<file path="src/rtl/fetch_sequencer_pkg.sv">
// Shared definitions for the fetch sequencer: opcode constants, FSM state
// encoding and default instruction field widths.
package fetch_sequencer_pkg;

    localparam int unsigned DEF_PC_W  = 8;
    localparam int unsigned DEF_OP_W  = 6;
    localparam int unsigned DEF_IMM_W = 8;
    localparam int unsigned DEF_IW    = DEF_OP_W + DEF_IMM_W;

    // Opcodes as seen by the decoder
    localparam logic [DEF_OP_W-1:0] OP_NOOP  = 6'b000001;
    localparam logic [DEF_OP_W-1:0] OP_LDP1  = 6'b000010;
    localparam logic [DEF_OP_W-1:0] OP_JUMPX = 6'b001000;
    localparam logic [DEF_OP_W-1:0] OP_STOP  = 6'b111111;

    typedef enum logic [2:0] {
        ST_IDLE  = 3'd0,
        ST_FETCH = 3'd1,
        ST_LOAD  = 3'd2,
        ST_EXEC  = 3'd3,
        ST_HALT  = 3'd4
    } fsm_state_e;

    // States in which a program is actively being sequenced
    function automatic logic is_busy_state(input fsm_state_e s);
        return (s == ST_FETCH) || (s == ST_LOAD) || (s == ST_EXEC);
    endfunction

endpackage

</file>
<file path="src/rtl/fetch_sequencer_pc_register.sv">
// Program counter with clear-to-reset-value, load and increment controls.
// Priority: clear > load > inc > hold. Increment wraps modulo 2^PC_W.
module fetch_sequencer_pc_register #(
    parameter int unsigned         PC_W     = 8,
    parameter logic [PC_W-1:0]     RESET_PC = '0
) (
    input  logic            clk,
    input  logic            rst_n,
    input  logic            clear,
    input  logic            load,
    input  logic            inc,
    input  logic [PC_W-1:0] load_value,
    output logic [PC_W-1:0] pc
);

    logic [PC_W-1:0] pc_d;
    logic [PC_W-1:0] pc_q;

    // Next-PC select: clear, jump load, increment or hold
    always_comb begin
        pc_d = pc_q;
        if (clear) begin
            pc_d = RESET_PC;
        end else if (load) begin
            pc_d = load_value;
        end else if (inc) begin
            pc_d = pc_q + PC_W'(1);
        end
    end

    // PC state register
    always_ff @(posedge clk or negedge rst_n) begin
        if (!rst_n) begin
            pc_q <= RESET_PC;
        end else begin
            pc_q <= pc_d;
        end
    end

    assign pc = pc_q;

endmodule

</file>
<file path="src/rtl/fetch_sequencer.sv">
// Fetch sequencer: owns PC and IR, issues instruction memory reads and
// sequences FETCH -> LOAD -> EXEC for each instruction until STOP.
module fetch_sequencer
    import fetch_sequencer_pkg::*;
#(
    parameter int unsigned     PC_W     = DEF_PC_W,
    parameter int unsigned     OP_W     = DEF_OP_W,
    parameter int unsigned     IMM_W    = DEF_IMM_W,
    parameter logic [PC_W-1:0] RESET_PC = '0
) (
    input  logic                  clk,
    input  logic                  rst_n,
    input  logic                  start,
    output logic [PC_W-1:0]       imem_addr,
    output logic                  imem_rd_en,
    input  logic [OP_W+IMM_W-1:0] imem_rdata,
    output logic [OP_W-1:0]       opcode,
    output logic [IMM_W-1:0]      imm_data,
    output logic                  exec_valid,
    input  logic                  pc_en,
    input  logic                  stop_flag,
    input  logic                  pc_load,
    input  logic [PC_W-1:0]       pc_load_value,
    output logic [PC_W-1:0]       pc,
    output logic                  busy,
    output logic                  done
);

    localparam int unsigned IW = OP_W + IMM_W;
    localparam logic [IW-1:0] IR_RESET = {OP_W'(OP_NOOP), {IMM_W{1'b0}}};

    fsm_state_e    state_d, state_q;
    logic [IW-1:0] ir_d, ir_q;
    logic          rd_en_d, rd_en_q;
    logic          exec_valid_d, exec_valid_q;
    logic          busy_d, busy_q;
    logic          done_d, done_q;

    logic          pc_clear;
    logic          pc_load_sel;
    logic          pc_inc;
    logic [PC_W-1:0] pc_cur;

    fetch_sequencer_pc_register #(
        .PC_W     (PC_W),
        .RESET_PC (RESET_PC)
    ) u_pc_register (
        .clk        (clk),
        .rst_n      (rst_n),
        .clear      (pc_clear),
        .load       (pc_load_sel),
        .inc        (pc_inc),
        .load_value (pc_load_value),
        .pc         (pc_cur)
    );

    // Next-state, IR capture and PC control; outputs are decoded from the
    // next state so they come straight off flops in the matching state.
    always_comb begin
        state_d     = state_q;
        ir_d        = ir_q;
        pc_clear    = 1'b0;
        pc_load_sel = 1'b0;
        pc_inc      = 1'b0;
        case (state_q)
            ST_IDLE: begin
                if (start) begin
                    pc_clear = 1'b1;
                    state_d  = ST_FETCH;
                end
            end
            ST_FETCH: state_d = ST_LOAD;
            ST_LOAD: begin
                ir_d    = imem_rdata;
                state_d = ST_EXEC;
            end
            ST_EXEC: begin
                if (stop_flag) begin
                    state_d = ST_HALT;
                end else begin
                    state_d = ST_FETCH;
                    if (pc_load) begin
                        pc_load_sel = 1'b1;
                    end else if (pc_en) begin
                        pc_inc = 1'b1;
                    end
                end
            end
            ST_HALT: begin
                if (!start) begin
                    state_d = ST_IDLE;
                end
            end
            default: state_d = ST_IDLE;
        endcase

        rd_en_d      = (state_d == ST_FETCH);
        exec_valid_d = (state_d == ST_EXEC);
        busy_d       = is_busy_state(state_d);
        done_d       = (state_d == ST_HALT) && (state_q != ST_HALT);
    end

    // FSM state, IR and registered outputs
    always_ff @(posedge clk or negedge rst_n) begin
        if (!rst_n) begin
            state_q      <= ST_IDLE;
            ir_q         <= IR_RESET;
            rd_en_q      <= 1'b0;
            exec_valid_q <= 1'b0;
            busy_q       <= 1'b0;
            done_q       <= 1'b0;
        end else begin
            state_q      <= state_d;
            ir_q         <= ir_d;
            rd_en_q      <= rd_en_d;
            exec_valid_q <= exec_valid_d;
            busy_q       <= busy_d;
            done_q       <= done_d;
        end
    end

    assign imem_addr  = pc_cur;
    assign imem_rd_en = rd_en_q;
    assign opcode     = ir_q[IW-1:IMM_W];
    assign imm_data   = ir_q[IMM_W-1:0];
    assign exec_valid = exec_valid_q;
    assign pc         = pc_cur;
    assign busy       = busy_q;
    assign done       = done_q;

endmodule

</file>
<file path="config.mk">
export PLATFORM = asap7
export DESIGN_NAME = fetch_sequencer
export DESIGN_NICKNAME = d
export VERILOG_FILES = /design/src/rtl/fetch_sequencer_pkg.sv /design/src/rtl/fetch_sequencer_pc_register.sv /design/src/rtl/fetch_sequencer.sv
export SDC_FILE = /design/constraint.sdc
export NUM_CORES = 1
export LEC_CHECK = 0
export ABC_AREA = 0
export BUFFER_PORTS_ARGS = -buffer_cell BUFx2_ASAP7_75t_R
export CORE_ASPECT_RATIO = 1.75
export CORE_UTILIZATION = 51
export CORNER = TC
export CTS_CLUSTER_DIAMETER = 30
export CTS_CLUSTER_SIZE = 8
export DETAILED_ROUTE_END_ITERATION = 16
export PLACE_DENSITY = 0.85
export SLEW_MARGIN = 20
export SYNTH_ARGS = -nofsm -noshare
export SYNTH_HDL_FRONTEND = slang
export SYNTH_HIERARCHICAL = 1
export SYNTH_MINIMUM_KEEP_SIZE = 0
export SYNTH_SLANG_ARGS = --single-unit
export TNS_END_PERCENT = 50
</file>
<file path="constraint.sdc">
# times in ps, capacitances in fF
create_clock -name clk -period 400 [get_ports clk]
set_input_delay 80 -clock clk [delete_from_list [all_inputs] [get_ports clk]]
set_output_delay 80 -clock clk [all_outputs]
set_load 3 [all_outputs]
</file>
After elaboration in Yosys (flattened, before gate mapping)
Cells that the tools add are included.

word-level totals
  logic and storage cells = 38
  register bits after elaboration = 29
  output and inout bits = 34
  input bits = 28

cells by class
  equality and inequality tests = 9
  muxes and demuxes = 16
  reduce and logical (&&, ||, !) cells = 5
  add/subtract/negate cells = 1

operators with widths
  kind                                           count
  2-to-1 mux 8 bit                               3
  one-hot mux 3 bit (5 select lines)             1
  == test 3 x 2 -> 1 bit, second input constant  4
  2-to-1 mux 1 bit                               9
  2-to-1 mux 3 bit                               3
  adder 8 x 1 -> 8 bit, second input constant    1
  == test 3 x 1 -> 1 bit, second input constant  2
  == test 3 bit, second input constant           2
  logical NOT 3 bit                              1
  inequality test 3 bit, second input constant   1
  nonzero test 3 bit                             1
  logical OR 1 bit                               2
  logical AND 1 bit                              1

Logic depth before layout (Yosys ltp)
Gate-level depths: netlist of the first run.

  word-level depth = 7
  depth in mapped cells = 8
  gate-level depth less buffers = 7

By module
The synthesis of the first run kept the hierarchy.

modules (own cells, without submodules)
  module                       area an instance (um^2)  cells each  seq. area each (um^2)  instances
  fetch_sequencer              14.842                   107         7.961                  1
  fetch_sequencer_pc_register  8.223                    65          3.033                  1

Worst setup path before layout of the first run
Ideal clock, no wire load.

  path kind = reg-to-reg
  start = register state_q[1]
  end = register u_pc_register.pc_q[5] (netlist: u_pc_register/pc[5])
  data required time = 391.5 ps
  slack = 93.1 ps
  data arrival time = 298.4 ps
  library setup time = 8.5 ps
  buffers on the path = 0
  period minus slack after synthesis = 306.9 ps
  cell stages (with the launch flop) = 8
  cell sequence = DFFASRHQNx1 > INVx2 > AND4x1 > AND3x1 > INVx1 > OR3x1 > XNOR2x1 > OA211x2

on the way
  elaborated cells on any way between the ends = 8
  classes of those cells = 1 x eq/ne; 5 x mux; 2 x reduce/logical

RTL lines
  what                          RTL line                           source
  from (decl)                   fetch_sequencer.sv:32              fsm_state_e state_d, state_q;
  from (signal assigned)        fetch_sequencer.sv:113             state_q <= state_d;
  == test 3 x 2 -> 1 bit        fetch_sequencer.sv:65              case (state_q)
  2-to-1 mux 1 bit              fetch_sequencer.sv:65
  net pc_inc                    fetch_sequencer.sv:41              logic pc_inc;
  nonzero test 3 bit (no line)  n/a
  to (signal assigned)          fetch_sequencer_pc_register.sv:36  pc_q <= pc_d;
  to (decl)                     fetch_sequencer_pc_register.sv:17  logic [PC_W-1:0] pc_q;

The timed path passes the listed nets, and every way through them passes these cells.
A chain may end at the register's enable or synchronous reset.

Final worst setup path of the first run
Ends and elaborated chain as after synthesis.

==> results of run 1 <==
## registers in the layout (all words and copies together) (netlist names)
register and cells:
imem_rd_en 1, busy 1, exec_valid 1, done 1
u_pc_register/pc 8, state_q 3, ir_q 14
## layout make-up
cell class	count	area, µm²
Timing Repair Buffer	64	4.71
Inverter	37	1.69
Fill cell	239	13.3
Tap cell	64	1.87
Sequential cell	29	11.0
Tie cell	29	1.27
Multi-Input combinational cell	88	8.91
Clock inverter	1	0.0729
Clock buffer	7	0.612
## path summary, 6_finish.rpt
| check | from | endpoint | slack [ps] |
|---|---|---|---|
| max in group asynchronous | rst_n | ir_q[8] | 289 |
| min in group clk | pc_load_value[1] | u_pc_register/pc[1] | 48 |
| worst min register to register | ir_q[13] | ir_q[13] | 57 |
| worst max register to register | state_q[1] | u_pc_register/pc[5] | 85 |
| worst min-delay path | rst_n | u_pc_register/pc[2] | 47 |
| worst max-delay path | state_q[1] | u_pc_register/pc[5] | 85 |
## where the power goes
group | switching [W] | internal [W] | leakage (nW) | total [W]
sequential | 0.0000277 | 0.000137 | 4.78 | 0.000165
combinational | 0.000148 | 0.000124 | 15.1 | 0.000272
clock | 0.0000297 | 0.0000244 | 0.725 | 0.0000542
## Yosys cell counts, types with 3 or more instances
library cell,number
AND4x1_ASAP7_75t_R,18
NAND2x1_ASAP7_75t_R,4
AND2x2_ASAP7_75t_R,6
OA21x2_ASAP7_75t_R,6
NOR2x1_ASAP7_75t_R,4
AO21x1_ASAP7_75t_R,13
AO21x2_ASAP7_75t_R,7
AOI21x1_ASAP7_75t_R,4
AND3x1_ASAP7_75t_R,5
OR3x1_ASAP7_75t_R,6
INVx1_ASAP7_75t_R,34
DFFASRHQNx1_ASAP7_75t_R,29
BUFx2_ASAP7_75t_R,13
BUFx6f_ASAP7_75t_R,3
## routing by layer
| layer | track usage (%) | routed length (µm) |
|---|---|---|
| M7 | 0 | 0 |
| M6 | 0 | 0 |
| M5 | 3.66 | 28 |
| M4 | 3.15 | 50 |
| M3 | 16.4 | 246 |
| M2 | 12.8 | 137 |
## metrics by stage
step | cells | area (µm²)
floorplan | 199 | 24.2
global placement | 311 | 29.4
detailed placement | 311 | 29.4
CTS | 319 | 30.1
global route | 319 | 30.1
finish | 319 | 30.1
## logic make-up (layout without fill, tap and decap cells)
logic type,Yosys count,after routing
other cells,2,29
compound gates,34,34
xor+xnor,5,5
flops,29,29
buf+inv,53,109
simple gates,49,49
==> results.py, run 1 <==
metrics = {
    "grt": {
        "first_global_vias": 1730,
        "global_route_wire_length_before_repair_um": 739,
        "grt_overflow": 0,
        "largest_net_degree_at_the_start_of_global_routing": 30,
        "grt.total_usage_pct": 7.45,
    },
    "clock_network": {
        "tritoncts_num_sinks": 29,
        "cts.htree.levels": 2,
        "post_cts.resized_instances": 0,
        "post_cts_hold_buffer_count": 0,
        "clock_latency_ps": 50,
        "cts.path.max_buffers": 2,
        "numCtsBuffers": 5,
        "cts_tree": "built",
        "post-cts-setup-buffers": 0,
        "cts.clk_slew.worst_paths_ps": 28,
        "cts_root_buf": "BUFx2_ASAP7_75t_R",
    },
    "timing": {
        "slew_at_the_pin_closest_to_its_max_slew_limit_ps": 130,
        "final-setup-viol-count": 0,
        "finalHoldViolCount": 0,
        "final_critical_path_setup_slack_ps": 84.8,
        "min_period_over_period_pct": 78.8,
        "final.setup_skew_ps": 3.64,
        "maxSlewHeadroom_pct": 59.4,
        "worst_hold_slack_ps": 46.7,
        "fmax_ghz": 3.17,
        "grt_setup_unrepaired": "false",
        "finalMaxSlewViolations": 0,
        "totalNegativeSetupSlack_ps": 0,
        "timing.final.crit_period_ps": 315,
    },
    "floorplan": {
        "die-height_um": 10.9,
        "core_region_area_um2": 43.4,
        "num_rows": 32,
        "start_util_pct": 53.2,
        "dieWidth_um": 7.08,
        "die_area_um2": 77.2,
        "top_level_ports": 62,
    },
    "routing": {
        "wire_per_inst_um": 1.45,
        "drcViolationCount": 0,
        "routed_wirelength_um": 463,
        "post_drt_via_cell_ratio": 5.57,
        "drtIter0Drc": 49,
        "detailedRoute.firstPassIterationCount": 3,
        "via_count": 1778,
        "drtAntennaViolNets": 0,
    },
    "critical_path": {
        "r2r_cells": 7,
        "slowest_stage": "DFFASRHQNx1_ASAP7_75t_R",
        "slowest_delay_ps": 87,
        "cp_cell_sequence": "INVx2 -> AND4x1 -> AND3x1 -> INVx1 -> OR3x1 -> XNOR2x1 -> OA211x2",
        "critical_path_cell_count": 7,
        "critical_path.startpoint_type": "register",
        "crit_path_end_kind": "register",
        "worst-path-max-fanout": 7,
        "worst-endpoint-required_ps": 445,
        "cp.arrival_ps": 360,
        "critPathTopFamily": "simple AND/OR/NAND/NOR gates",
        "cp_num_buf_inv": 2,
        "critPathKind": "reg -> reg",
    },
    "synth": {
        "synthSimpleGateAreaFrac_pct": 20.3,
        "yosys_warnings": 33,
        "number_of_distinct_library_cells_after_synthesis": 27,
        "seq_cells_post_synth": 29,
        "syn_area_um2": 23.1,
        "post_synth_main_area_contributors": "DFFASRHQNx1_ASAP7_75t_R, AND4x1_ASAP7_75t_R, INVx1_ASAP7_75t_R",
        "synth_xor_area_share_pct": 3.60,
        "synth_top_area_cell": "DFFASRHQNx1_ASAP7_75t_R",
        "synth_compound_gate_area_share_pct": 14.7,
        "synth_comb_area_leader": "simple AND/OR/NAND/NOR gates",
        "synth_async_reset_ratio_pct": 100,
        "synth.avg_cell_area_um2": 0.134,
        "synth-adder-area-share_pct": 0,
        "yosysSeqAreaShare_pct": 47.7,
        "postSynthCellCount": 172,
        "synth_largest_type_area_fraction_pct": 47.7,
        "ys_dominant_reg_cell": "DFFASRHQNx1_ASAP7_75t_R",
    },
    "finish": {
        "finish.net_count": 282,
        "most-common-layout-cells": "BUFx2_ASAP7_75t_R, INVx1_ASAP7_75t_R, DFFASRHQNx1_ASAP7_75t_R, TIEHIx1_ASAP7_75t_R, AND4x1_ASAP7_75t_R",
        "areaGrowthSynthToFinish_pct": 30.6,
        "drive_above_1_share_pct": 40.4,
        "final_common_cell": "BUFx2_ASAP7_75t_R",
        "antenna_cells_inserted": 0,
        "layout.core_utilization_pct": 69.4,
    },
    "placement": {
        "global_placer_s_final_weighted_congestion": 0.518,
        "io_buffer_count": 61,
        "place_hpwl_um": 368,
        "pre_cts_ws_ps": 75.1,
    },
    "job": {
        "drv_cap": 0,
    },
    "power": {
        "p_per_area_nw_per_um2": 16300,
        "design_power_total_w": 0.000491,
        "total_leakage_power_nw": 20.6,
        "power.ir.vdd_worst_mv": 5.66,
    },
    "status": {
        "status": "completed",
    },
    "worst_hold_path": {
        "class_of_the_tightest_hold_or_removal_check": "in -> async",
    },
}
No activity file was read; power rests on OpenSTA's default activity.
==> run 2: changes to the inputs <==
- CORE_UTILIZATION: 51 -> 46
- PLACE_DENSITY: 0.85 -> 0.81
- clock period: 400 -> 285 ps (I/O delays scaled with it)
==> run 2 against run 1 <==
  * Utilization decreased by 5.7 points
  * Non-clock buffer count is 5 higher
  * Clock skew shrank 0.37 ps
  * Final cell count grew 2.8%
  * Clock power increased by 69%
  * Sequential power rose by 36%
  * Final area is 2.8% higher
  * Setup slack got worse by 71 ps
  * Sequential share of layout area shrank 1.0 points
==> results.py, run 2 (same netlist as run 1, synthesis figures left out) <==
metrics = {
    "clock_network": {
        "clock_latency_ps": 48,
        "cts.path.max_buffers": 2,
        "cts_tree": "built",
        "numCtsBuffers": 5,
        "cts.htree.levels": 2,
        "post_cts.resized_instances": 0,
        "cts.clk_slew.worst_paths_ps": 28,
        "post-cts-setup-buffers": 0,
        "post_cts_hold_buffer_count": 0,
        "tritoncts_num_sinks": 29,
        "cts_root_buf": "BUFx2_ASAP7_75t_R",
    },
    "job": {
        "drv_cap": 0,
    },
    "critical_path": {
        "cp.arrival_ps": 318,
        "slowest_delay_ps": 75,
        "critical_path.startpoint_type": "register",
        "slowest_stage": "DFFASRHQNx1_ASAP7_75t_R",
        "worst-path-max-fanout": 7,
        "cp_cell_sequence": "INVx4 -> AND4x1 -> AND3x4 -> INVx2 -> OR3x1 -> XNOR2x1 -> OA211x2",
        "crit_path_end_kind": "register",
        "critPathKind": "reg -> reg",
        "critPathTopFamily": "simple AND/OR/NAND/NOR gates",
        "cp_num_buf_inv": 2,
        "worst-endpoint-required_ps": 332,
        "timing.rr.start": "state_q[0]",
        "startpoint": "state_q[0]",
        "reg2reg_slack_ps": 14,
    },
    "placement": {
        "detailed_place.area_um2": 30.1,
        "place_hpwl_um": 398,
        "global_placer_s_final_weighted_congestion": 0.496,
        "post-place-cells": 320,
        "io_buffer_count": 61,
    },
    "finish": {
        "filler_cell_count": 264,
        "layout.core_utilization_pct": 63.7,
        "finish.net_count": 287,
        "final_cells": 328,
        "areaGrowthSynthToFinish_pct": 34.3,
        "registers.top_by_ff_count": "ir_q",
        "final_common_cell": "BUFx2_ASAP7_75t_R",
        "most-common-layout-cells": "BUFx2_ASAP7_75t_R, INVx1_ASAP7_75t_R, DFFASRHQNx1_ASAP7_75t_R, TIEHIx1_ASAP7_75t_R, AND4x1_ASAP7_75t_R",
        "largest_register_ff_count": 14,
        "antenna_cells_inserted": 0,
        "finalInstanceArea_um2": 31.0,
        "drive_above_1_share_pct": 42.3,
    },
    "floorplan": {
        "core_region_area_um2": 48.6,
        "top_level_ports": 62,
        "num_rows": 34,
        "start_util_pct": 47.5,
        "dieWidth_um": 7.35,
        "die_area_um2": 83.6,
        "die-height_um": 11.4,
    },
    "routing": {
        "drtIter0Drc": 38,
        "drtAntennaViolNets": 0,
        "routed_wirelength_um": 483,
        "wire_per_inst_um": 1.47,
        "detailedRoute.firstPassIterationCount": 3,
        "via_count": 1788,
        "post_drt_via_cell_ratio": 5.45,
        "drcViolationCount": 0,
    },
    "timing": {
        "slew_at_the_pin_closest_to_its_max_slew_limit_ps": 64.8,
        "grt_setup_unrepaired": "false",
        "totalNegativeSetupSlack_ps": 0,
        "timing.final.crit_period_ps": 271,
        "fmax_ghz": 3.69,
        "min_period_over_period_pct": 95.1,
        "finalHoldViolCount": 0,
        "final.setup_skew_ps": 3.27,
        "maxSlewHeadroom_pct": 79.7,
        "finalMaxSlewViolations": 0,
        "final-setup-viol-count": 0,
    },
    "grt": {
        "grt.total_usage_pct": 7.53,
        "global_route_wire_length_before_repair_um": 780,
        "largest_net_degree_at_the_start_of_global_routing": 22,
        "grt_overflow": 0,
        "first_global_vias": 1780,
    },
    "status": {
        "status": "completed",
    },
    "power": {
        "p_per_area_nw_per_um2": 23100,
        "design_power_total_w": 0.000716,
        "power.ir.vdd_worst_mv": 8.68,
        "total_leakage_power_nw": 21.8,
    },
    "worst_hold_path": {
        "class_of_the_tightest_hold_or_removal_check": "in -> async",
    },
}
-- run 2: layer usage --
| layer | routed length, µm | track usage (%) | part of all wire, % |
|---|---|---|---|
| M7 | 0 | 0 | 0 |
| M3 | 266 | 16.7 | 55 |
| M4 | 46 | 3.01 | 9.5 |
| M6 | 0 | 0 | 0 |
| M5 | 34 | 3.68 | 7.0 |
| M2 | 137 | 13.1 | 28 |
-- run 2: final timing paths --
check	endpoint	cells after the start
max in group asynchronous	ir_q[1]	2
worst max-delay path	u_pc_register/pc[5]	7
min in group clk	u_pc_register/pc[4]	3
worst min-delay path	u_pc_register/pc[2]	1
worst min register to register	ir_q[13]	1
worst max register to register	u_pc_register/pc[5]	7
-- run 2: area by class of cell --
type	instances	area, µm²	area share, %
repair buffers	69	5.15	16.6
tie cells	29	1.27	4.10
flip-flops and latches	29	11.0	35.5
clock buffers	8	0.846	2.73
inverters	37	1.71	5.51
well taps	68	1.98	6.40
multi-input cells	88	9.03	29.1
-- run 2: through the flow --
step / hold WS (ps) / setup WS [ps]
after floorplan: 30.3 / 1.99
after global placement: 57.6 / 15.9
after detailed placement: 58.1 / 10.9
after CTS: 5.48 / 14.4
after global routing: 2.88 / 5.83
final: 5.92 / 14.0
-- run 2: where the power goes --
part | total [W] | switching, W | internal [W] | leakage [nW]
registers | 0.000224 | 0.0000314 | 0.000193 | 4.78
clock network | 0.0000916 | 0.0000412 | 0.0000504 | 1.02
logic | 0.000400 | 0.000218 | 0.000182 | 16.0
